The PDK used here is ASAP7 with modified .lib files: the timing, capacitance and power values were changed, while the .lef, .gds and wire RC files are unchanged. All results below are for the modified .lib, and differ from what the original PDK gives.

[src/rtl/seq_alu.sv]
// Sequential 16-bit ALU: single-cycle ops finish in one edge, MUL and DIV
// iterate 16 times (shift-add / restoring division) before a one-cycle done pulse.
module seq_alu (
    input  logic        Clk,
    input  logic        Rst,
    input  logic        start,
    input  logic [2:0]  op,
    input  logic [15:0] a_in,
    input  logic [15:0] b_in,
    output logic [15:0] result,
    output logic        done,
    output logic        busy,
    output logic        flag
);

    typedef enum logic [1:0] {IDLE, ITER, DONE} state_t;

    localparam logic [2:0] OP_ADD   = 3'b000;
    localparam logic [2:0] OP_SUB   = 3'b001;
    localparam logic [2:0] OP_INC   = 3'b010;
    localparam logic [2:0] OP_SHR   = 3'b011;
    localparam logic [2:0] OP_MUL   = 3'b100;
    localparam logic [2:0] OP_DIV   = 3'b101;
    localparam logic [2:0] OP_PASSB = 3'b110;

    state_t      state_q, state_d;
    logic [2:0]  op_q, op_d;
    logic [15:0] a_q, a_d;
    logic [15:0] b_q, b_d;
    logic [3:0]  cnt_q, cnt_d;
    logic [31:0] work_q, work_d;
    logic [15:0] result_q, result_d;
    logic        flag_q, flag_d;
    logic        done_q, done_d;

    logic [16:0] add_sum;
    logic [16:0] inc_sum;
    logic [16:0] mul_sum;
    logic [31:0] mul_step;
    logic [16:0] div_shift;
    logic        div_ge;
    logic [15:0] div_rem;
    logic [31:0] div_step;

    assign add_sum = {1'b0, a_in} + {1'b0, b_in};
    assign inc_sum = {1'b0, a_in} + 17'd1;

    // MUL: work = {partial product, remaining multiplier}; LSB of multiplier first.
    assign mul_sum  = work_q[0] ? ({1'b0, work_q[31:16]} + {1'b0, a_q})
                                : {1'b0, work_q[31:16]};
    assign mul_step = {mul_sum, work_q[15:1]};

    // DIV: work = {remainder, dividend/quotient}; quotient bits shift in MSB first.
    assign div_shift = {work_q[31:16], work_q[15]};
    assign div_ge    = (div_shift >= {1'b0, b_q});
    assign div_rem   = div_ge ? 16'(div_shift - {1'b0, b_q}) : div_shift[15:0];
    assign div_step  = {div_rem, work_q[14:0], div_ge};

    always_comb begin
        state_d  = state_q;
        op_d     = op_q;
        a_d      = a_q;
        b_d      = b_q;
        cnt_d    = cnt_q;
        work_d   = work_q;
        result_d = result_q;
        flag_d   = flag_q;
        done_d   = 1'b0;
        case (state_q)
            IDLE: begin
                if (start) begin
                    op_d    = op;
                    a_d     = a_in;
                    b_d     = b_in;
                    cnt_d   = 4'd0;
                    state_d = DONE;
                    done_d  = 1'b1;
                    case (op)
                        OP_ADD: begin
                            result_d = add_sum[15:0];
                            flag_d   = add_sum[16];
                        end
                        OP_SUB: begin
                            result_d = a_in - b_in;
                            flag_d   = (a_in < b_in);
                        end
                        OP_INC: begin
                            result_d = inc_sum[15:0];
                            flag_d   = inc_sum[16];
                        end
                        OP_SHR: begin
                            result_d = {1'b0, a_in[15:1]};
                            flag_d   = 1'b0;
                        end
                        OP_MUL: begin
                            work_d  = {16'h0000, b_in};
                            state_d = ITER;
                            done_d  = 1'b0;
                        end
                        OP_DIV: begin
                            if (b_in == 16'h0000) begin
                                result_d = 16'hFFFF;
                                flag_d   = 1'b1;
                            end else begin
                                work_d  = {16'h0000, a_in};
                                state_d = ITER;
                                done_d  = 1'b0;
                            end
                        end
                        OP_PASSB: begin
                            result_d = b_in;
                            flag_d   = 1'b0;
                        end
                        default: begin
                            result_d = 16'h0000;
                            flag_d   = 1'b0;
                        end
                    endcase
                end
            end
            ITER: begin
                cnt_d  = cnt_q + 4'd1;
                work_d = (op_q == OP_MUL) ? mul_step : div_step;
                if (cnt_q == 4'd15) begin
                    state_d = DONE;
                    done_d  = 1'b1;
                    if (op_q == OP_MUL) begin
                        result_d = mul_step[15:0];
                        flag_d   = |mul_step[31:16];
                    end else begin
                        result_d = div_step[15:0];
                        flag_d   = 1'b0;
                    end
                end
            end
            default: state_d = IDLE;
        endcase
    end

    always_ff @(posedge Clk or posedge Rst) begin
        if (Rst) begin
            state_q  <= IDLE;
            op_q     <= 3'd0;
            a_q      <= 16'h0000;
            b_q      <= 16'h0000;
            cnt_q    <= 4'd0;
            work_q   <= 32'h0000_0000;
            result_q <= 16'h0000;
            flag_q   <= 1'b0;
            done_q   <= 1'b0;
        end else begin
            state_q  <= state_d;
            op_q     <= op_d;
            a_q      <= a_d;
            b_q      <= b_d;
            cnt_q    <= cnt_d;
            work_q   <= work_d;
            result_q <= result_d;
            flag_q   <= flag_d;
            done_q   <= done_d;
        end
    end

    assign result = result_q;
    assign flag   = flag_q;
    assign done   = done_q;
    assign busy   = (state_q != IDLE);

endmodule

[config.mk]
export PLATFORM = asap7
export DESIGN_NAME = seq_alu
export DESIGN_NICKNAME = d
export VERILOG_FILES = /design/src/rtl/seq_alu.sv
export SDC_FILE = /design/constraint.sdc
export NUM_CORES = 1
export LEC_CHECK = 0
export BUFFER_PORTS_ARGS = -buffer_cell BUFx4_ASAP7_75t_R
export CAP_MARGIN = 20
export CORE_ASPECT_RATIO = 1.75
export CORE_MARGIN = 1
export CORE_UTILIZATION = 60
export CORNER = TC
export DETAILED_ROUTE_END_ITERATION = 10
export PLACE_DENSITY = 0.8
export SETUP_SLACK_MARGIN = 30.0
export SLEW_MARGIN = 25
export SYNTH_ARGS = -nofsm -noshare
export SYNTH_HDL_FRONTEND = slang
export SYNTH_SLANG_ARGS = --single-unit
export TC_NLDM_LIB_FILES = /design/modified/asap7sc7p5t_AO_RVT_TT_nldm_211120.lib /design/modified/asap7sc7p5t_INVBUF_RVT_TT_nldm_220122.lib /design/modified/asap7sc7p5t_OA_RVT_TT_nldm_211120.lib /design/modified/asap7sc7p5t_SIMPLE_RVT_TT_nldm_211120.lib /design/modified/asap7sc7p5t_SEQ_RVT_TT_nldm_220123.lib
[constraint.sdc]
# times in ps, capacitances in fF
create_clock -name Clk -period 330 [get_ports Clk]
set_input_delay 16.5 -clock Clk [delete_from_list [all_inputs] [get_ports Clk]]
set_output_delay 16.5 -clock Clk [all_outputs]
set_load 1 [all_outputs]
[asap7_excerpts/config.mk]
# From asap7/config.mk (excerpt)
# A value set with ?= is a default, which the design's own settings replace.
export DONT_USE_CELLS          = *x1p*_ASAP7* *xp*_ASAP7*
export DONT_USE_CELLS          += SDF* ICG*
export PLACE_DENSITY ?= 0.60
export MIN_ROUTING_LAYER       ?= M2
export MIN_CLK_ROUTING_LAYER   ?= M4
export MAX_ROUTING_LAYER       ?= M7
[asap7_excerpts/tech.lef]
# From asap7/lef/asap7_tech_1x_201209.lef (excerpt)
LAYER M2
  TYPE ROUTING ;
  DIRECTION HORIZONTAL ;
  WIDTH 0.018 ;
  PITCH 0.045 0.036 ;
END M2
LAYER M3
  TYPE ROUTING ;
  DIRECTION VERTICAL ;
  PITCH 0.036 ;
  WIDTH 0.018 ;
END M3
LAYER M4
  TYPE ROUTING ;
  DIRECTION HORIZONTAL ;
  PITCH 0.048 ;
  WIDTH 0.024 ;
END M4
LAYER M5
  TYPE ROUTING ;
  DIRECTION VERTICAL ;
  PITCH 0.048 ;
  WIDTH 0.024 ;
END M5
LAYER M6
  TYPE ROUTING ;
  DIRECTION HORIZONTAL ;
  PITCH 0.064 ;
  WIDTH 0.032 ;
END M6
LAYER M7
  TYPE ROUTING ;
  DIRECTION VERTICAL ;
  PITCH 0.064 ;
  WIDTH 0.032 ;
  TYPE ROUTING ;
  DIRECTION VERTICAL ;
END M7
# From asap7/lef/asap7sc7p5t_28_R_1x_220121a.lef (excerpt)
SITE asap7sc7p5t
  CLASS CORE ;
  SIZE 0.054 BY 0.270 ;
END asap7sc7p5t
[asap7_excerpts/setRC.tcl]
# From asap7/setRC.tcl (excerpt)
# kohm/um and fF/um, for estimates until the routed wires are extracted.
set_layer_rc -layer M2 -resistance 4.62311E-02 -capacitance 1.84542E-01
set_layer_rc -layer M3 -resistance 3.63251E-02 -capacitance 1.53955E-01
set_layer_rc -layer M4 -resistance 2.03083E-02 -capacitance 1.89434E-01
set_layer_rc -layer M5 -resistance 1.93005E-02 -capacitance 1.71593E-01
set_layer_rc -layer M6 -resistance 1.18619E-02 -capacitance 1.76146E-01
set_layer_rc -layer M7 -resistance 1.25311E-02 -capacitance 1.47030E-01
set_wire_rc -signal -resistance 3.23151E-02 -capacitance 1.73323E-01
set_wire_rc -clock -resistance 5.13971E-02 -capacitance 1.44549E-01
[asap7_excerpts/modified/cells.lib]
/* modified .lib (not the original values) */
/* Excerpt of the modified library that the flow read. Cells: for some kinds of gate, the type with
   the most total area after synthesis (run 1). Some cells of the worst setup path after synthesis
   (run 1) are included. Delay tables are given for some arcs of that path, cut to the rows and
   columns near its slews and loads. Where several tables fit an arc's edges, the slowest sets its
   delay; tables that set no delay on this path are left out. Further tables are examples, with
   their first few index points only. Units and nominal conditions, the same in each file, are given
   once. Other cells, attributes and tables are omitted. */
/* /design/modified/asap7sc7p5t_AO_RVT_TT_nldm_211120.lib (modified) */
library (asap7sc7p5t_AO_RVT_TT_nldm_211120) {
  delay_model : table_lookup;
  capacitive_load_unit (1,ff);
  leakage_power_unit : "1pW";
  time_unit : "1ps";
  voltage_unit : "1V";
  input_threshold_pct_fall : 50;
  input_threshold_pct_rise : 50;
  nom_voltage : 0.7;
  output_threshold_pct_fall : 50;
  output_threshold_pct_rise : 50;
  slew_lower_threshold_pct_fall : 10;
  slew_lower_threshold_pct_rise : 10;
  slew_upper_threshold_pct_fall : 90;
  slew_upper_threshold_pct_rise : 90;
  lu_table_template (delay_template_7x7_x1) {
    variable_1 : input_net_transition;
    variable_2 : total_output_net_capacitance;
  }
  power_lut_template (power_template_7x7_x1) {
    variable_1 : input_transition_time;
    variable_2 : total_output_net_capacitance;
  }
  cell (AO211x2_ASAP7_75t_R) {
    area : 0.23328;
    pin (Y) {
      direction : output;
      function : "(A1 * A2) + (B) + (C)";
      timing () {
        related_pin : "C";
        timing_sense : positive_unate;
        timing_type : combinational;
        when : "(A1 * !A2 * !B)";
        cell_fall (delay_template_7x7_x1) {
          index_1 ("5, 10");
          index_2 ("1.44, 2.88");
          values ( \
            "16.0888, 18.553", \
            "16.9712, 19.4307" \
          );
        }
      }
    }
    pin (A1) {
      direction : input;
      capacitance : 0.886559;
    }
    pin (A2) {
      direction : input;
      capacitance : 0.835342;
    }
    pin (B) {
      direction : input;
      capacitance : 0.803731;
    }
    pin (C) {
      direction : input;
      capacitance : 0.842672;
    }
  }
  cell (AO21x1_ASAP7_75t_R) {
    area : 0.08748;
    leakage_power () {
      value : 220.826;
    }
    pin (Y) {
      direction : output;
      function : "(A1 * A2) + (B)";
      internal_power () {
        related_pin : "B";
        when : "(!A1 * !A2)";
        rise_power (power_template_7x7_x1) {
          index_1 ("5, 10, 20");
          index_2 ("0.72, 1.44");
          values ( \
            "0.0818683, 0.0851521", \
            "0.0784987, 0.081597", \
            "0.0751972, 0.0778084" \
          );
        }
      }
    }
    pin (A1) {
      direction : input;
      capacitance : 0.544905;
    }
    pin (A2) {
      direction : input;
      capacitance : 0.55862;
    }
    pin (B) {
      direction : input;
      capacitance : 0.559322;
    }
  }
}
/* /design/modified/asap7sc7p5t_INVBUF_RVT_TT_nldm_220122.lib (modified) */
library (asap7sc7p5t_INVBUF_RVT_TT_nldm_211120) {
  lu_table_template (delay_template_7x7_x1) {
    variable_1 : input_net_transition;
    variable_2 : total_output_net_capacitance;
  }
  cell (BUFx12f_ASAP7_75t_R) {
    area : 0.26244;
    pin (Y) {
      direction : output;
      function : "A";
      timing () {
        related_pin : "A";
        timing_sense : positive_unate;
        timing_type : combinational;
        cell_fall (delay_template_7x7_x1) {
          index_1 ("20, 40");
          index_2 ("5.76, 11.52");
          values ( \
            "15.5682, 17.2661", \
            "19.8639, 21.6179" \
          );
        }
      }
    }
    pin (A) {
      direction : input;
      capacitance : 1.89773;
    }
  }
  cell (BUFx2_ASAP7_75t_R) {
    area : 0.0729;
    leakage_power () {
      value : 241.474;
    }
    pin (Y) {
      direction : output;
      function : "A";
    }
    pin (A) {
      direction : input;
      capacitance : 0.432766;
    }
  }
  cell (INVx1_ASAP7_75t_R) {
    area : 0.04374;
    leakage_power () {
      value : 60.879;
    }
    pin (Y) {
      direction : output;
      function : "!A";
      timing () {
        related_pin : "A";
        timing_sense : negative_unate;
        timing_type : combinational;
        cell_rise (delay_template_7x7_x1) {
          index_1 ("5, 10");
          index_2 ("0.72, 1.44, 2.88");
          values ( \
            "5.80201, 8.26665, 13.0834", \
            "7.30746, 9.75736, 14.5428" \
          );
        }
      }
    }
    pin (A) {
      direction : input;
      capacitance : 0.68812;
    }
  }
}
/* /design/modified/asap7sc7p5t_OA_RVT_TT_nldm_211120.lib (modified) */
library (asap7sc7p5t_OA_RVT_TT_nldm_211120) {
  lu_table_template (delay_template_7x7_x1) {
    variable_1 : input_net_transition;
    variable_2 : total_output_net_capacitance;
  }
  cell (OA21x2_ASAP7_75t_R) {
    area : 0.10206;
    leakage_power () {
      value : 186.713;
    }
    pin (Y) {
      direction : output;
      function : "(A1 * B) + (A2 * B)";
      timing () {
        related_pin : "A1";
        timing_sense : positive_unate;
        timing_type : combinational;
        cell_rise (delay_template_7x7_x1) {
          index_1 ("5, 10, 20");
          index_2 ("1.44, 2.88");
          values ( \
            "11.7795, 13.8391", \
            "12.6289, 14.6871", \
            "14.4776, 16.5045" \
          );
        }
      }
    }
    pin (A1) {
      direction : input;
      capacitance : 0.443747;
    }
    pin (A2) {
      direction : input;
      capacitance : 0.467913;
    }
    pin (B) {
      direction : input;
      capacitance : 0.458123;
    }
  }
}
/* /design/modified/asap7sc7p5t_SIMPLE_RVT_TT_nldm_211120.lib (modified) */
library (asap7sc7p5t_SIMPLE_RVT_TT_nldm_211120) {
  lu_table_template (delay_template_7x7_x1) {
    variable_1 : input_net_transition;
    variable_2 : total_output_net_capacitance;
  }
  power_lut_template (power_template_7x7_x1) {
    variable_1 : input_transition_time;
    variable_2 : total_output_net_capacitance;
  }
  cell (AND2x2_ASAP7_75t_R) {
    area : 0.08748;
    leakage_power () {
      value : 244.151;
    }
    pin (Y) {
      direction : output;
      function : "(A * B)";
    }
    pin (A) {
      direction : input;
      capacitance : 0.396327;
    }
    pin (B) {
      direction : input;
      capacitance : 0.431584;
    }
  }
  cell (AND2x4_ASAP7_75t_R) {
    area : 0.1458;
    pin (Y) {
      direction : output;
      function : "(A * B)";
      timing () {
        related_pin : "A";
        timing_sense : positive_unate;
        timing_type : combinational;
        cell_fall (delay_template_7x7_x1) {
          index_1 ("5, 10, 20");
          index_2 ("2.88, 5.76");
          values ( \
            "16.591, 19.2413", \
            "18.0931, 20.7489", \
            "21.2845, 23.9552" \
          );
        }
      }
    }
    pin (A) {
      direction : input;
      capacitance : 0.838712;
    }
    pin (B) {
      direction : input;
      capacitance : 0.808862;
    }
  }
  cell (MAJx2_ASAP7_75t_R) {
    area : 0.13122;
    leakage_power () {
      value : 235.969;
    }
    pin (Y) {
      direction : output;
      function : "(A * B) + (A * C) + (B * C)";
      timing () {
        related_pin : "A";
        timing_sense : positive_unate;
        timing_type : combinational;
        cell_rise (delay_template_7x7_x1) {
          index_1 ("5, 10, 20");
          index_2 ("1.44, 2.88");
          values ( \
            "13.7381, 16.1759", \
            "14.6733, 17.1062", \
            "16.7239, 19.1473" \
          );
        }
      }
    }
    pin (A) {
      direction : input;
      capacitance : 0.615547;
    }
    pin (B) {
      direction : input;
      capacitance : 1.16154;
    }
    pin (C) {
      direction : input;
      capacitance : 0.98778;
    }
  }
  cell (NAND2x1_ASAP7_75t_R) {
    area : 0.08748;
    leakage_power () {
      value : 108.57;
    }
    pin (Y) {
      direction : output;
      function : "(!A) + (!B)";
    }
    pin (A) {
      direction : input;
      capacitance : 1.15851;
    }
    pin (B) {
      direction : input;
      capacitance : 1.15869;
    }
  }
  cell (NAND2x2_ASAP7_75t_R) {
    area : 0.1458;
    pin (Y) {
      direction : output;
      function : "(!A) + (!B)";
      timing () {
        related_pin : "A";
        timing_sense : negative_unate;
        timing_type : combinational;
        cell_rise (delay_template_7x7_x1) {
          index_1 ("5, 10, 20");
          index_2 ("1.44, 2.88");
          values ( \
            "6.39096, 8.27334", \
            "7.44093, 9.29764", \
            "9.70058, 11.5878" \
          );
        }
      }
    }
    pin (A) {
      direction : input;
      capacitance : 2.2488;
    }
    pin (B) {
      direction : input;
      capacitance : 2.38624;
    }
  }
  cell (NOR2x1_ASAP7_75t_R) {
    area : 0.08748;
    leakage_power () {
      value : 144.431;
    }
    pin (Y) {
      direction : output;
      function : "(!A * !B)";
      timing () {
        related_pin : "A";
        timing_sense : negative_unate;
        timing_type : combinational;
        cell_rise (delay_template_7x7_x1) {
          index_1 ("5, 10, 20");
          index_2 ("0.72, 1.44");
          values ( \
            "5.69764, 7.42002", \
            "6.6207, 8.35668", \
            "8.08626, 10.018" \
          );
        }
      }
    }
    pin (A) {
      direction : input;
      capacitance : 1.11151;
    }
    pin (B) {
      direction : input;
      capacitance : 1.12907;
    }
  }
  cell (OR3x1_ASAP7_75t_R) {
    area : 0.08748;
    leakage_power () {
      value : 129.41;
    }
    pin (Y) {
      direction : output;
      function : "(A) + (B) + (C)";
    }
    pin (A) {
      direction : input;
      capacitance : 0.514613;
    }
    pin (B) {
      direction : input;
      capacitance : 0.481164;
    }
    pin (C) {
      direction : input;
      capacitance : 0.481413;
    }
  }
  cell (OR4x1_ASAP7_75t_R) {
    area : 0.10206;
    pin (Y) {
      direction : output;
      function : "(A) + (B) + (C) + (D)";
      timing () {
        related_pin : "D";
        timing_sense : positive_unate;
        timing_type : combinational;
        cell_fall (delay_template_7x7_x1) {
          index_1 ("5, 10");
          index_2 ("0.72, 1.44, 2.88");
          values ( \
            "19.804, 22.0022, 25.5656", \
            "20.3497, 22.5411, 26.104" \
          );
        }
      }
    }
    pin (A) {
      direction : input;
      capacitance : 0.518672;
    }
    pin (B) {
      direction : input;
      capacitance : 0.480114;
    }
    pin (C) {
      direction : input;
      capacitance : 0.476566;
    }
    pin (D) {
      direction : input;
      capacitance : 0.493492;
    }
  }
  cell (TIEHIx1_ASAP7_75t_R) {
    area : 0.04374;
    leakage_power () {
      value : 0.964516;
    }
    pin (H) {
      direction : output;
      function : "1";
    }
  }
  cell (XNOR2x2_ASAP7_75t_R) {
    area : 0.16038;
    leakage_power () {
      value : 392.651;
    }
    pin (Y) {
      direction : output;
      function : "(A * B) + (!A * !B)";
      timing () {
        related_pin : "A";
        timing_sense : positive_unate;
        timing_type : combinational;
        when : "B";
        cell_rise (delay_template_7x7_x1) {
          index_1 ("5, 10");
          index_2 ("1.44, 2.88");
          values ( \
            "11.6189, 13.5798", \
            "12.2315, 14.1922" \
          );
        }
      }
      internal_power () {
        related_pin : "B";
        when : "!A";
        rise_power (power_template_7x7_x1) {
          index_1 ("5, 10");
          index_2 ("1.44, 2.88, 5.76");
          values ( \
            "0.33299, 0.33832, 0.343557", \
            "0.330298, 0.335407, 0.340452" \
          );
        }
      }
    }
    pin (A) {
      direction : input;
      capacitance : 0.865663;
    }
    pin (B) {
      direction : input;
      capacitance : 0.83691;
    }
  }
}
/* /design/modified/asap7sc7p5t_SEQ_RVT_TT_nldm_220123.lib (modified) */
library (asap7sc7p5t_SEQ_RVT_TT_nldm_220123) {
  lu_table_template (delay_template_7x7) {
    variable_1 : input_net_transition;
    variable_2 : total_output_net_capacitance;
  }
  power_lut_template (passive_power_template_7x1) {
    variable_1 : input_transition_time;
  }
  cell (DFFASRHQNx1_ASAP7_75t_R) {
    area : 0.37908;
    leakage_power () {
      value : 274.127;
    }
    pin (QN) {
      direction : output;
      function : "IQN";
      timing () {
        related_pin : "CLK";
        timing_sense : non_unate;
        timing_type : rising_edge;
        cell_fall (delay_template_7x7) {
          index_1 ("5, 10, 20");
          index_2 ("1.44, 2.88");
          values ( \
            "44.7624, 51.7564", \
            "46.0906, 53.088", \
            "48.677, 55.6758" \
          );
        }
      }
    }
    pin (CLK) {
      direction : input;
      capacitance : 0.388835;
      internal_power () {
        when : "(!D * !RESETN * !SETN * !QN)";
        rise_power (passive_power_template_7x1) {
          index_1 ("5, 10");
          values ( \
            "0.253663, 0.250903" \
          );
        }
      }
    }
    pin (D) {
      direction : input;
      capacitance : 0.47181;
    }
    pin (RESETN) {
      direction : input;
      capacitance : 0.621424;
    }
    pin (SETN) {
      direction : input;
      capacitance : 0.906738;
    }
    ff (IQN,IQNN) {
      clear : "!SETN";
      clocked_on : "CLK";
      next_state : "!D";
      preset : "!RESETN";
    }
  }
}
Results with the modified .lib:
==> Yosys cells after proc, flatten, opt, wreduce, memory -nomap -nowiden <==
Index checks and enable logic that the tools add are counted.
{ "totals": {"elab_cells": 74, "out_inout_bits": 19, "in_bits": 38, "ff_bits": 91} }
{ "op_classes": {"n_reduce_logical": 11, "eq_ne": 15, "mux": 31, "addsub": 6, "magnitude_cmp": 2} }
{ "ops": {"columns": ["cell", "n"], "rows": [
  ["$pmux W32 S2", 2],
  ["$pmux W16 S7", 1],
  ["$mux W32", 3],
  ["$mux W16", 5],
  ["$add A16 B16 Y17", 2],
  ["$pmux W16 S2", 1],
  ["$sub A16 B16 Y16", 2],
  ["$add A16 B1 Y17 const B", 1],
  ["$ge A17 B16 Y1", 1],
  ["$mux W17", 1],
  ["$logic_not A16 Y1", 1],
  ["$lt A16 B16 Y1", 1],
  ["$reduce_or A16 Y1", 1],
  ["$eq A3 B3 Y1 const B", 4],
  ["$pmux W2 S2", 2],
  ["$pmux W4 S2", 1],
  ["$mux W1", 7],
  ["$eq A3 B2 Y1 const B", 2],
  ["$mux W2", 3],
  ["$ne A2 B2 Y1 const B", 3],
  ["$ne A3 B3 Y1 const B", 2],
  ["$pmux W1 S2", 3],
  ["$reduce_and A2 Y1", 3],
  ["$pmux W1 S5", 1],
  ["11 further kinds", 12]
]} }

==> Longest topological paths before layout <==
Gate-level depths: netlist (run 1).
{ "depth": {"word_depth": 6, "ltp_mapped": 14, "depth_no_buf": 13} }

==> Least setup slack after synthesis (run 1) <==
No wires, ideal clock.
{ "synth_timing": {"kind": "register -> register", "startpoint": "reg work_q[20]", "endpoint": "reg flag_q, in the netlist flag", "setup_time_ps": 5.7, "required_time_ps": 324.3, "period_less_slack_ps": 274.6, "path_slack_ps": 55.4, "arrival_ps": 268.9, "n_path_buf": 2, "path_stages_with_launch": 13, "cell_sequence": "DFFASRHQNx1 -> BUFx12f -> AND2x4 -> OR4x1 -> OR4x1 -> BUFx6f -> NAND2x2 -> AO211x2 -> AND4x1 -> AND4x1 -> AND5x1 -> AOI21x1 -> AO211x2"} }
{ "synth_between": {"elab_chain_cells": 6} }
{ "synth_lines": {"columns": ["item", "line", "source"], "rows": [
  ["start, declared", "31", "logic [31:0] work_q, work_d;"],
  ["start signal, assigned", "157", "work_q <= work_d;"],
  ["$add A16 B16 Y17", "49", "assign mul_sum = work_q[0] ? ({1'b0, work_q[31:16]} + {1'b0, a_q})"],
  ["$mux W17 (*)", "49", null],
  ["$reduce_or A16 Y1 (*)", "129", "flag_d = |mul_step[31:16];"],
  ["$mux W1 (*)", "127", "if (op_q == OP_MUL) begin"],
  ["$mux W1 (*)", "124", "if (cnt_q == 4'd15) begin"],
  ["$pmux W1 S2 (*)", "69", "case (state_q)"],
  ["end signal, assigned", "159", "flag_q <= flag_d;"],
  ["end, declared", "33", "logic flag_q, flag_d;"]
]} }
Every way passes the cells marked *; elsewhere a longest branch is shown, timed or not. The select of a mux whose other input is x is not followed.
A chain may end at the register's enable or synchronous reset.

==> Final worst setup path (run 1) <==
{ "layout_timing": {"startpoint": "reg work_q[16]", "endpoint": "reg flag_q, in the netlist flag"} }
{ "layout_between": {"elab_chain_cells": 6} }
{ "layout_lines": {"columns": ["item", "line"], "rows": [
  ["$add A16 B16 Y17", "49"],
  ["$mux W17", "49"],
  ["$reduce_or A16 Y1", "129"],
  ["$mux W1", "127"],
  ["$mux W1", "124"],
  ["$pmux W1 S2", "69"]
]} }
No other way between the ends. The select of a mux whose other input is x is not followed.

==> The excerpt's cells in the synthesized netlist (run 1) <==
{ "synth_cell_usage": {"columns": ["lib_cell", "n", "area_um2"], "rows": [
  ["DFFASRHQNx1", 91, 34.496],
  ["AO21x1", 149, 13.035],
  ["XNOR2x2", 70, 11.227],
  ["AND2x2", 93, 8.136],
  ["OA21x2", 73, 7.450],
  ["NAND2x1", 79, 6.911],
  ["BUFx2", 93, 6.780],
  ["MAJx2", 41, 5.380],
  ["INVx1", 113, 4.943],
  ["OR3x1", 36, 3.149],
  ["AO211x2", 9, 2.100],
  ["NOR2x1", 18, 1.575],
  ["OR4x1", 14, 1.429],
  ["BUFx12f", 1, 0.262],
  ["AND2x4", 1, 0.146],
  ["NAND2x2", 1, 0.146],
  ["TIEHIx1", 1, 0.044],
  ["other types (35)", 330, 42.894],
  ["total", 1213, 150.101]
]} }

==> Worst setup path after synthesis (run 1), arc by arc <==
No wires, ideal clock.
{ "synth_path_start": {"kind": "register -> register", "launch_clock_arrival_ps": 0.0} }
{ "synth_arcs": {"columns": ["lib_cell", "arc", "edges", "input_slew_ps", "load_fF", "arc_delay_ps"], "rows": [
  ["DFFASRHQNx1", "CLK -> QN", "rise -> fall", 0.0, 1.90, 45.7],
  ["BUFx12f", "A -> Y", "fall -> fall", 23.9, 8.92, 17.3],
  ["AND2x4", "A -> Y", "fall -> fall", 7.8, 1.48, 16.2],
  ["OR4x1", "D -> Y", "fall -> fall", 6.4, 1.33, 21.8],
  ["OR4x1", "C -> Y", "fall -> fall", 9.9, 0.97, 20.8],
  ["BUFx6f", "A -> Y", "fall -> fall", 8.6, 6.10, 14.1],
  ["NAND2x2", "A -> Y", "fall -> rise", 8.4, 1.16, 6.7],
  ["AO211x2", "B -> Y", "rise -> rise", 7.5, 0.45, 15.0],
  ["AND4x1", "B -> Y", "rise -> rise", 6.5, 1.64, 28.8],
  ["AND4x1", "A -> Y", "rise -> rise", 19.4, 0.38, 24.2],
  ["AND5x1", "D -> Y", "rise -> rise", 10.1, 0.94, 35.8],
  ["AOI21x1", "A2 -> Y", "rise -> fall", 16.0, 0.84, 7.5],
  ["AO211x2", "C -> Y", "fall -> fall", 8.6, 0.47, 15.1]
]} }
{ "synth_capture": {"arrival_ps": 268.9, "required_time_ps": 324.3, "path_slack_ps": 55.4} }

Results with the modified .lib:
==> flow_summary.yaml, run 1 <==
run_status:
  status: "finished, final reports clean"
placement:
  gp_congestion: 0.569
  pre_cts_ws_ps: 27.2
  hpwlAfterDp_um: 2900
  portBuffers: 56
pwr:
  powerDensity_nw_per_um2: 16200
  clockPowerShare_pct: 6.4
  seq_power_share_pct: 24.5
  ir_worst_vdd_v: 0.00409
  p_leak_uw: 0.179
  p_switching_uw: 1220
  p_sw_share_pct: 46.0
  intPower_uw: 1440
  p_comb_share_pct: 69.1
timing:
  skew_ps: 4.67
  max_clock_freq_ghz: 3.42
  finalSetupTns_ps: 0
  min_period_over_period_pct: 88.7
  final-hold-violation-count: 0
  worst_slack_ps: 37.4
  period_needed_ps: 293
  drv_slew: 0
  setup_viol: 0
  rsz0062_at_grt: "false"
  worstMarginPinSlew_ps: 109
  slew_headroom_pct: 65.8
grt:
  grt_max_degree: 41
  grt_usage_pct: 13.9
  grt_pass1_wl_um: 5590
  overflow: 0
  grt_pass1_vias: 10808
synth:
  ys.flop_type: "DFFASRHQNx1"
  yosysTopAreaCellShare_pct: 23.0
  syn_inst: 1213
  yosysUniqueCellTypes: 52
  synth_area_leaders: "DFFASRHQNx1 23%, AO21x1 8.7%, XNOR2x2 7.5%, AND2x2 5.4%, OA21x2 5.0%"
  yosysTopAreaCell: "DFFASRHQNx1"
  synth-warning-count: 1
  ys_ff_latch: 91
  netlist_area_um2: 150
  async_flop_share_pct: 100
  ys_seq_area_share_pct: 23.0
  syn_avg_cell_area_um2: 0.124
finish:
  nets: 1387
  final_cell_mix: "149 x AO21x1, 112 x INVx1, 93 x AND2x2"
  drive_gt1_share_pct: 43.7
  multiInputGateArea_um2: 101
  area.sequential_um2: 34.5
  n_antenna_cell: 0
  fillCellCount: 1401
  area_growth_pct: 9.20
  layout_commonest_cell: "AO21x1"
floorplan:
  dieWidth_um: 14.0
  core_area_um2: 247
  start_util_pct: 60.8
  die_h_um: 22.9
  rows: 77
  dieArea_um2: 320
  top_level_ports: 57
critical_path:
  cp_slowest_stage_delay_ps: 66
  r2r_end: "flag"
  arrival_ps: 337
  start_kind: "flop"
  slowest_stage: "DFFASRHQNx1"
  crit_type: "flop to flop"
  path_delay_family: "simple AND/OR/NAND/NOR gates"
  cp.buffers_inverters: 0
  crit_required_ps: 375
  crit_chain: "NOR2x1 -> FAx1 -> MAJx2 -> OA221x2 -> OR4x1 -> AO21x1 -> AO21x1 -> XNOR2x2 -> AND3x1 -> AND5x1 -> AOI21x1 -> AO211x2"
  reg2reg_slack_ps: 37
  cp_common_cell: "AO21x1"
  worst-path-max-fanout: 6
  endpoint_kind: "flop"
  ff2ff_path_depth: 12
  r2r_start: "work_q[16]"
worst_hold_path:
  holdPathEnd: "b_q[6]"
  hold_path_depth: 3
  hold_start: "b_in[6]"
  min_path_type: "primary input to flop"
cts:
  cts_buffers: 9
  clock_path_buffers: 2
  clock_latency_ps: 48
  cts_root_buffer: "BUFx4"
  path_clk_slew_ps: 22
  cts_tree: "built"
  cts.sink_count: 91
  h-tree-depth: 3
routing:
  ant_nets: 0
  vias: 11812
  viasPerCell: 7.86
  dr.first_iter.drc_count: 259
  wirelength_um: 3680
  drc: 0
  wire_per_inst_um: 2.45
  drt_pass1_iterations: 4
flow_run:
  maxCapViolCount: 0
[logic make-up after synthesis]
logic type / synth area share (%)
simple gates: 20.2
fa+ha+maj: 4.36
xor+xnor: 11.5
other cells: 0.0291
buf+inv: 9.95
compound gates: 30.9
flops: 23.0
[routing by layer]
metal | track usage, % | vias up | wire (um)
M7 | 0 | - | 0
M6 | 0 | 0 | 0
M5 | 4.76 | 0 | 166
M4 | 1.63 | 103 | 286
M3 | 34.9 | 748 | 2200
M2 | 24.6 | 6589 | 1020
M1 | - | 4372 | -
[how the worst max path moves through the flow]
stage	startpoint	endpoint	slack [ps]	cells past startpoint
after floorplan	work_q[20]	flag	55	12
after global placement	work_q[20]	flag	29	10
after detailed placement	work_q[20]	flag	27	10
after CTS	work_q[18]	work_q[17]	35	11
after global routing	work_q[16]	flag	32	12
final	work_q[16]	flag	37	12
[state kept, by name (all words and copies together) (netlist names)]
name	count
flag	1
cnt_q	4
a_q	16
work_q	32
op_q	3
done	1
result	16
state_q	2
b_q	16
[worst min-delay path, delay by kind of cell]
kind | cells | cell delay (ps)
compound gates | 1 | 13
buf+inv | 2 | 31
[synthesized netlist by cell type, types with 7 or more instances]
master       count
NAND2x1         79
BUFx2           93
AND4x1          10
XOR2x2          37
OAI21x1         15
OA211x2         47
BUFx3           10
MAJx2           41
INVx1          113
AO31x2           7
AO22x1           9
NAND3x1          7
AO211x2          9
NOR2x1          18
AO21x1         149
AND3x1          40
XNOR2x2         70
AO32x1          17
DFFASRHQNx1     91
BUFx6f           8
AO221x1         27
OR3x1           36
OR2x2           16
AOI21x1         17
OA21x2          73
OA22x2           8
OR4x1           14
AND2x2          93
[power by group through the flow]
stage,logic (uW),clock network [uW],registers (uW)
2_1_floorplan,1620,0,586
3_3_place_gp,1780,0,657
3_5_place_dp,1800,0,661
4_1_cts,1810,170,651
5_1_grt,1910,178,662
6_report,1840,170,652
[final cells by class]
cell class | instances | area share [%]
Tap cell | 154 | 2.74
Tie cell | 91 | 2.43
Multi-Input combinational cell | 887 | 61.4
Sequential cell | 91 | 21.0
Inverter | 116 | 3.15
Timing Repair Buffer | 148 | 8.13
Clock buffer | 9 | 0.560
Clock inverter | 7 | 0.543
[timing repair]
item | in CTS | in global routing
endpoints found under the setup margin | 1 | 2
hold endpoints to repair | 63 | 4
hold buffers | 38 | 4
setup buffers | 2 | 4
gates resized for setup | 0 | 1
pin swaps | 0 | 1
[per-stage QoR]
stage | instance area, um^2 | instances | utilization (%) | hold WS (ps) | power, uW
CTS | 163 | 1495 | 66.1 | 0.240 | 2630
floorplan | 154 | 1303 | - | 20.1 | 2210
detailed placement | 158 | 1439 | 64.1 | 41.0 | 2460
finish | 164 | 1503 | 66.4 | 2.09 | 2660
global placement | 158 | 1439 | 64.1 | 40.7 | 2430
global route | 164 | 1503 | 66.4 | 0.132 | 2750
Note: power is estimated with default switching activity, not from simulation.
==> run 2: changes to the inputs <==
--- a/config.mk
+++ b/config.mk
@@ -12,7 +12,7 @@
 export CORE_UTILIZATION = 60
 export CORNER = TC
 export DETAILED_ROUTE_END_ITERATION = 10
-export PLACE_DENSITY = 0.8
+export PLACE_DENSITY = 0.78
 export SETUP_SLACK_MARGIN = 30.0
 export SLEW_MARGIN = 25
 export SYNTH_ARGS = -nofsm -noshare
Results with the modified .lib:
==> flow_summary.yaml, run 2 (synthesis gave the netlist of run 1 again) <==
floorplan:
  dieWidth_um: 14.0
  dieArea_um2: 320
  start_util_pct: 60.8
  rows: 77
  die_h_um: 22.9
  top_level_ports: 57
  core_area_um2: 247
timing:
  setup_viol: 0
  final-hold-violation-count: 1
  max_clock_freq_ghz: 3.38
  min_period_over_period_pct: 89.6
  skew_ps: 3.87
  drv_slew: 0
  period_needed_ps: 296
  whs_ps: -0.665
  worstMarginPinSlew_ps: 208
  slew_headroom_pct: 34.9
  rsz0062_at_grt: "false"
  finalSetupTns_ps: 0
critical_path:
  path_delay_family: "compound AO/OA/AOI/OAI gates"
  cp_common_cell: "AO21x1"
  arrival_ps: 339
  cp.buffers_inverters: 1
  crit_type: "flop to flop"
  crit_chain: "XNOR2x2 -> AND4x1 -> AND3x1 -> AO221x1 -> AO21x1 -> AO211x2 -> BUFx3 -> NAND2x1 -> OA211x2 -> AO21x1 -> AO32x1"
  endpoint_kind: "flop"
  r2r_end: "work_q[17]"
  r2r_start: "work_q[27]"
  slowest_stage: "DFFASRHQNx1"
  cp_slowest_stage_delay_ps: 57
  worst-path-max-fanout: 10
  ff2ff_path_depth: 11
  crit_required_ps: 373
  start_kind: "flop"
  reg2reg_slack_ps: 34
finish:
  layout_commonest_cell: "AO21x1"
  n_antenna_cell: 0
  nets: 1388
  drive_gt1_share_pct: 43.6
  largest-register: "work_q"
  area_growth_pct: 9.25
  largest_reg_flops: 32
  final_cell_mix: "149 x AO21x1, 112 x INVx1, 93 x AND2x2"
  fillCellCount: 1359
  final_area_um2: 164
pwr:
  p_comb_share_pct: 69.3
  p_switching_uw: 1220
  p_sw_share_pct: 45.9
  powerDensity_nw_per_um2: 16200
  seq_power_share_pct: 24.3
  ir_worst_vdd_v: 0.00515
  p_leak_uw: 0.179
  intPower_uw: 1440
  clockPowerShare_pct: 6.4
routing:
  wire_per_inst_um: 2.46
  wirelength_um: 3700
  ant_nets: 0
  viasPerCell: 7.79
  dr.first_iter.drc_count: 231
  drc: 0
  drt_pass1_iterations: 4
  vias: 11719
grt:
  grt.busiest_layer: "M3"
  grt_usage_pct: 13.8
  grt_pass1_vias: 10558
  overflow: 0
  grt_pass1_wl_um: 5580
  use_m3_pct: 34.2
  grt_max_degree: 92
  use_m2_pct: 26.6
  m4_usage_pct: 1.33
cts:
  cts.sink_count: 91
  cts_root_buffer: "BUFx4"
  clock_latency_ps: 47
  path_clk_slew_ps: 22
  h-tree-depth: 3
  clock_path_buffers: 2
  cts_buffers: 9
  cts_tree: "built"
run_status:
  status: "complete, but fails checks"
  violations: "negative hold slack"
placement:
  placed_cell_area_um2: 158
  portBuffers: 56
  gp_congestion: 0.560
  hpwlAfterDp_um: 2850
worst_hold_path:
  min_path_type: "primary input to async pin"
flow_run:
  maxCapViolCount: 0
==> run 2: power groups by stage <==
stage / clock [uW] / sequential, uW / combinational (uW)
final: 170 / 647 / 1840
after CTS: 170 / 646 / 1810
after global routing: 181 / 656 / 1910
after floorplan: 0 / 586 / 1620
after global placement: 0 / 653 / 1780
after detailed placement: 0 / 656 / 1800
==> run 2: through the flow <==
step	hold WS, ps	utilization, %	instances	power [uW]	setup slack (ps)
floorplan	20.1	-	1303	2210	55.4
global placement	40.7	64.1	1438	2440	30.4
detailed placement	40.5	64.1	1438	2460	28.2
CTS	0.0621	66.0	1494	2630	35.0
global route	0.0521	66.4	1504	2750	30.2
finish	-0.665	66.4	1504	2660	34.3
==> run 2: area by class of cell <==
| cell class | count | area (um^2) | share of cell area [%] |
|---|---|---|---|
| Clock buffer | 9 | 0.919 | 0.560 |
| Clock inverter | 7 | 0.671 | 0.409 |
| Inverter | 116 | 5.16 | 3.15 |
| Multi-Input combinational cell | 888 | 101 | 61.5 |
| Sequential cell | 91 | 34.5 | 21.0 |
| Tap cell | 154 | 4.49 | 2.74 |
| Tie cell | 91 | 3.98 | 2.43 |
| Timing Repair Buffer | 148 | 13.4 | 8.17 |
==> run 2: routing by layer <==
layer  vias to the layer above  wire length (um)
M1                        4377                 -
M2                        6498              1060
M3                         756              2200
M4                          86               301
M5                           2               131
M6                           0                 0
M7                           -                 0
==> run 2: worst register-to-register path: stages (launching register included) <==
cell and delay [ps]:
DFFASRHQNx1 57, XNOR2x2 18, AND4x1 31, AND3x1 32, AO221x1 23, AO21x1 16, AO211x2 29, BUFx3 25
NAND2x1 7, OA211x2 19, AO21x1 15, AO32x1 21
==> run 2: what timing repair did <==
item,4_1_cts,5_1_grt
pin swaps,0,1
endpoints found under the hold margin,45,7
endpoints found under the setup margin,1,2
hold buffers,38,7
gates resized for setup,0,0
gates cloned,0,1
setup buffers,2,2
==> run 2: worst max path at each step <==
stage	startpoint	to	slack, ps	cells past startpoint
detailed placement	work_q[20]	flag	28	10
floorplan	work_q[20]	flag	55	12
finish	work_q[27]	work_q[17]	34	11
global placement	work_q[20]	flag	30	10
global route	work_q[17]	flag	30	11
CTS	work_q[18]	work_q[17]	35	11
==> run 3: changes to the inputs <==
--- a/config.mk
+++ b/config.mk
@@ -12,6 +12,7 @@
 export CORE_UTILIZATION = 60
 export CORNER = TC
 export DETAILED_ROUTE_END_ITERATION = 10
+export GPL_TIMING_DRIVEN = 0
 export PLACE_DENSITY = 0.78
 export SETUP_SLACK_MARGIN = 30.0
 export SLEW_MARGIN = 25
Results with the modified .lib:
==> flow_summary.yaml, run 3 (synthesis gave the netlist of run 1 again) <==
run_status:
  status: "finished, final reports clean"
placement:
  gp_congestion: 0.596
  hpwlAfterDp_um: 3220
  portBuffers: 38
  placed_cell_area_um2: 163
  pre_cts_ws_ps: 32.7
flow_run:
  maxCapViolCount: 0
cts:
  path_clk_slew_ps: 21
  cts_root_buffer: "BUFx4"
  clock_path_buffers: 2
  h-tree-depth: 3
  cts_tree: "built"
  cts_buffers: 9
  cts.sink_count: 91
  clock_latency_ps: 48
finish:
  drive_gt1_share_pct: 45.5
  n_antenna_cell: 0
  final_cell_mix: "149 x AO21x1, 126 x BUFx2, 111 x INVx1"
  final_area_um2: 167
  fillCellCount: 1450
  largest-register: "work_q"
  multiInputGateArea_um2: 101
  largest_reg_flops: 32
  area_growth_pct: 11.4
  final_util_pct: 67.7
  area.sequential_um2: 34.5
  layout_commonest_cell: "AO21x1"
  nets: 1433
critical_path:
  endpoint_kind: "flop"
  worst-path-max-fanout: 10
  start_kind: "flop"
  crit_type: "flop to flop"
  arrival_ps: 340
  crit_required_ps: 374
timing:
  rsz0062_at_grt: "true"
  skew_ps: 3.73
  drv_slew: 0
  finalSetupTns_ps: 0
  worstMarginPinSlew_ps: 74.8
  final-hold-violation-count: 0
  slew_headroom_pct: 76.6
  min_period_over_period_pct: 89.5
  period_needed_ps: 295
  worst_slack_ps: 34.6
  max_clock_freq_ghz: 3.38
  setup_viol: 0
worst_hold_path:
  min_path_type: "primary input to flop"
floorplan:
  start_util_pct: 60.8
  core_area_um2: 247
  die_h_um: 22.9
  dieArea_um2: 320
  rows: 77
  dieWidth_um: 14.0
  top_level_ports: 57
routing:
  drc: 0
  ant_nets: 0
  wirelength_um: 4010
  drt_pass1_iterations: 6
  wire_per_inst_um: 2.59
  dr.first_iter.drc_count: 338
  viasPerCell: 7.79
  vias: 12074
grt:
  grt_max_degree: 48
  overflow: 0
  grt_usage_pct: 15.0
  grt_pass1_wl_um: 5930
  grt_pass1_vias: 11018
pwr:
  ir_worst_vdd_v: 0.00384
  p_leak_uw: 0.186
  powerDensity_nw_per_um2: 16200
-- run 3: critical path, cell delays in order (launching register included) --
cell	delay [ps]
DFFASRHQNx1	51
BUFx12f	18
AND2x4	17
OR4x1	22
OR4x1	21
BUFx6f	14
NAND2x2	8
AO211x2	16
AND4x1	26
AND4x1	30
AND5x1	39
AOI21x1	10
AO211x2	16
-- run 3: through the flow --
stage | std cells | total power (uW) | hold slack [ps]
global route | 1549 | 2800 | 0.342
global placement | 1495 | 2510 | 37.3
detailed placement | 1497 | 2530 | 24.0
CTS | 1544 | 2690 | 0.0343
floorplan | 1303 | 2210 | 20.1
finish | 1549 | 2710 | 2.48
-- run 3: cell type report --
type / count / area share, %
Multi-Input combinational cell: 887 / 60.2
Tap cell: 154 / 2.69
Timing Repair Buffer: 76 / 4.30
Tie cell: 91 / 2.38
Buffer: 118 / 5.87
Clock buffer: 9 / 0.549
Sequential cell: 91 / 20.6
Clock inverter: 7 / 0.314
Inverter: 116 / 3.10
-- run 3: final timing paths --
check / end / slack, ps / startpoint / cells past startpoint
worst max-delay path: flag / 35 / work_q[20] / 12
worst min-delay path: b_q[13] / 2 / b_in[13] / 3
worst max register to register: flag / 35 / work_q[20] / 12
worst min register to register: cnt_q[2] / 43 / cnt_q[2] / 1
max in group asynchronous: a_q[5] / 283 / Rst / 5
min in group asynchronous: work_q[28] / 11 / Rst / 5
-- run 3: what timing repair did --
action	4_1_cts	5_1_grt
setup buffers	1	2
hold buffers	30	3
endpoints found under the hold margin	113	3
resized for setup	0	2
pin swaps	2	1
endpoints found under the setup margin	1	5
-- run 3: power by group --
| part | leakage [uW] | switching (uW) | total (uW) | internal (uW) |
|---|---|---|---|---|
| clock | 0.00257 | 113 | 159 | 45.6 |
| sequential | 0.0151 | 90.3 | 590 | 499 |
| combinational | 0.168 | 1050 | 1960 | 919 |
-- run 3: layer usage --
layer  wire, um  up-vias  track usage (%)
M6            0        0                0
M1            -     4465                -
M5          175        0             4.96
M3         2410      750             38.4
M2         1120     6750             26.3
M4          307      109             1.70
M7            0        -                0
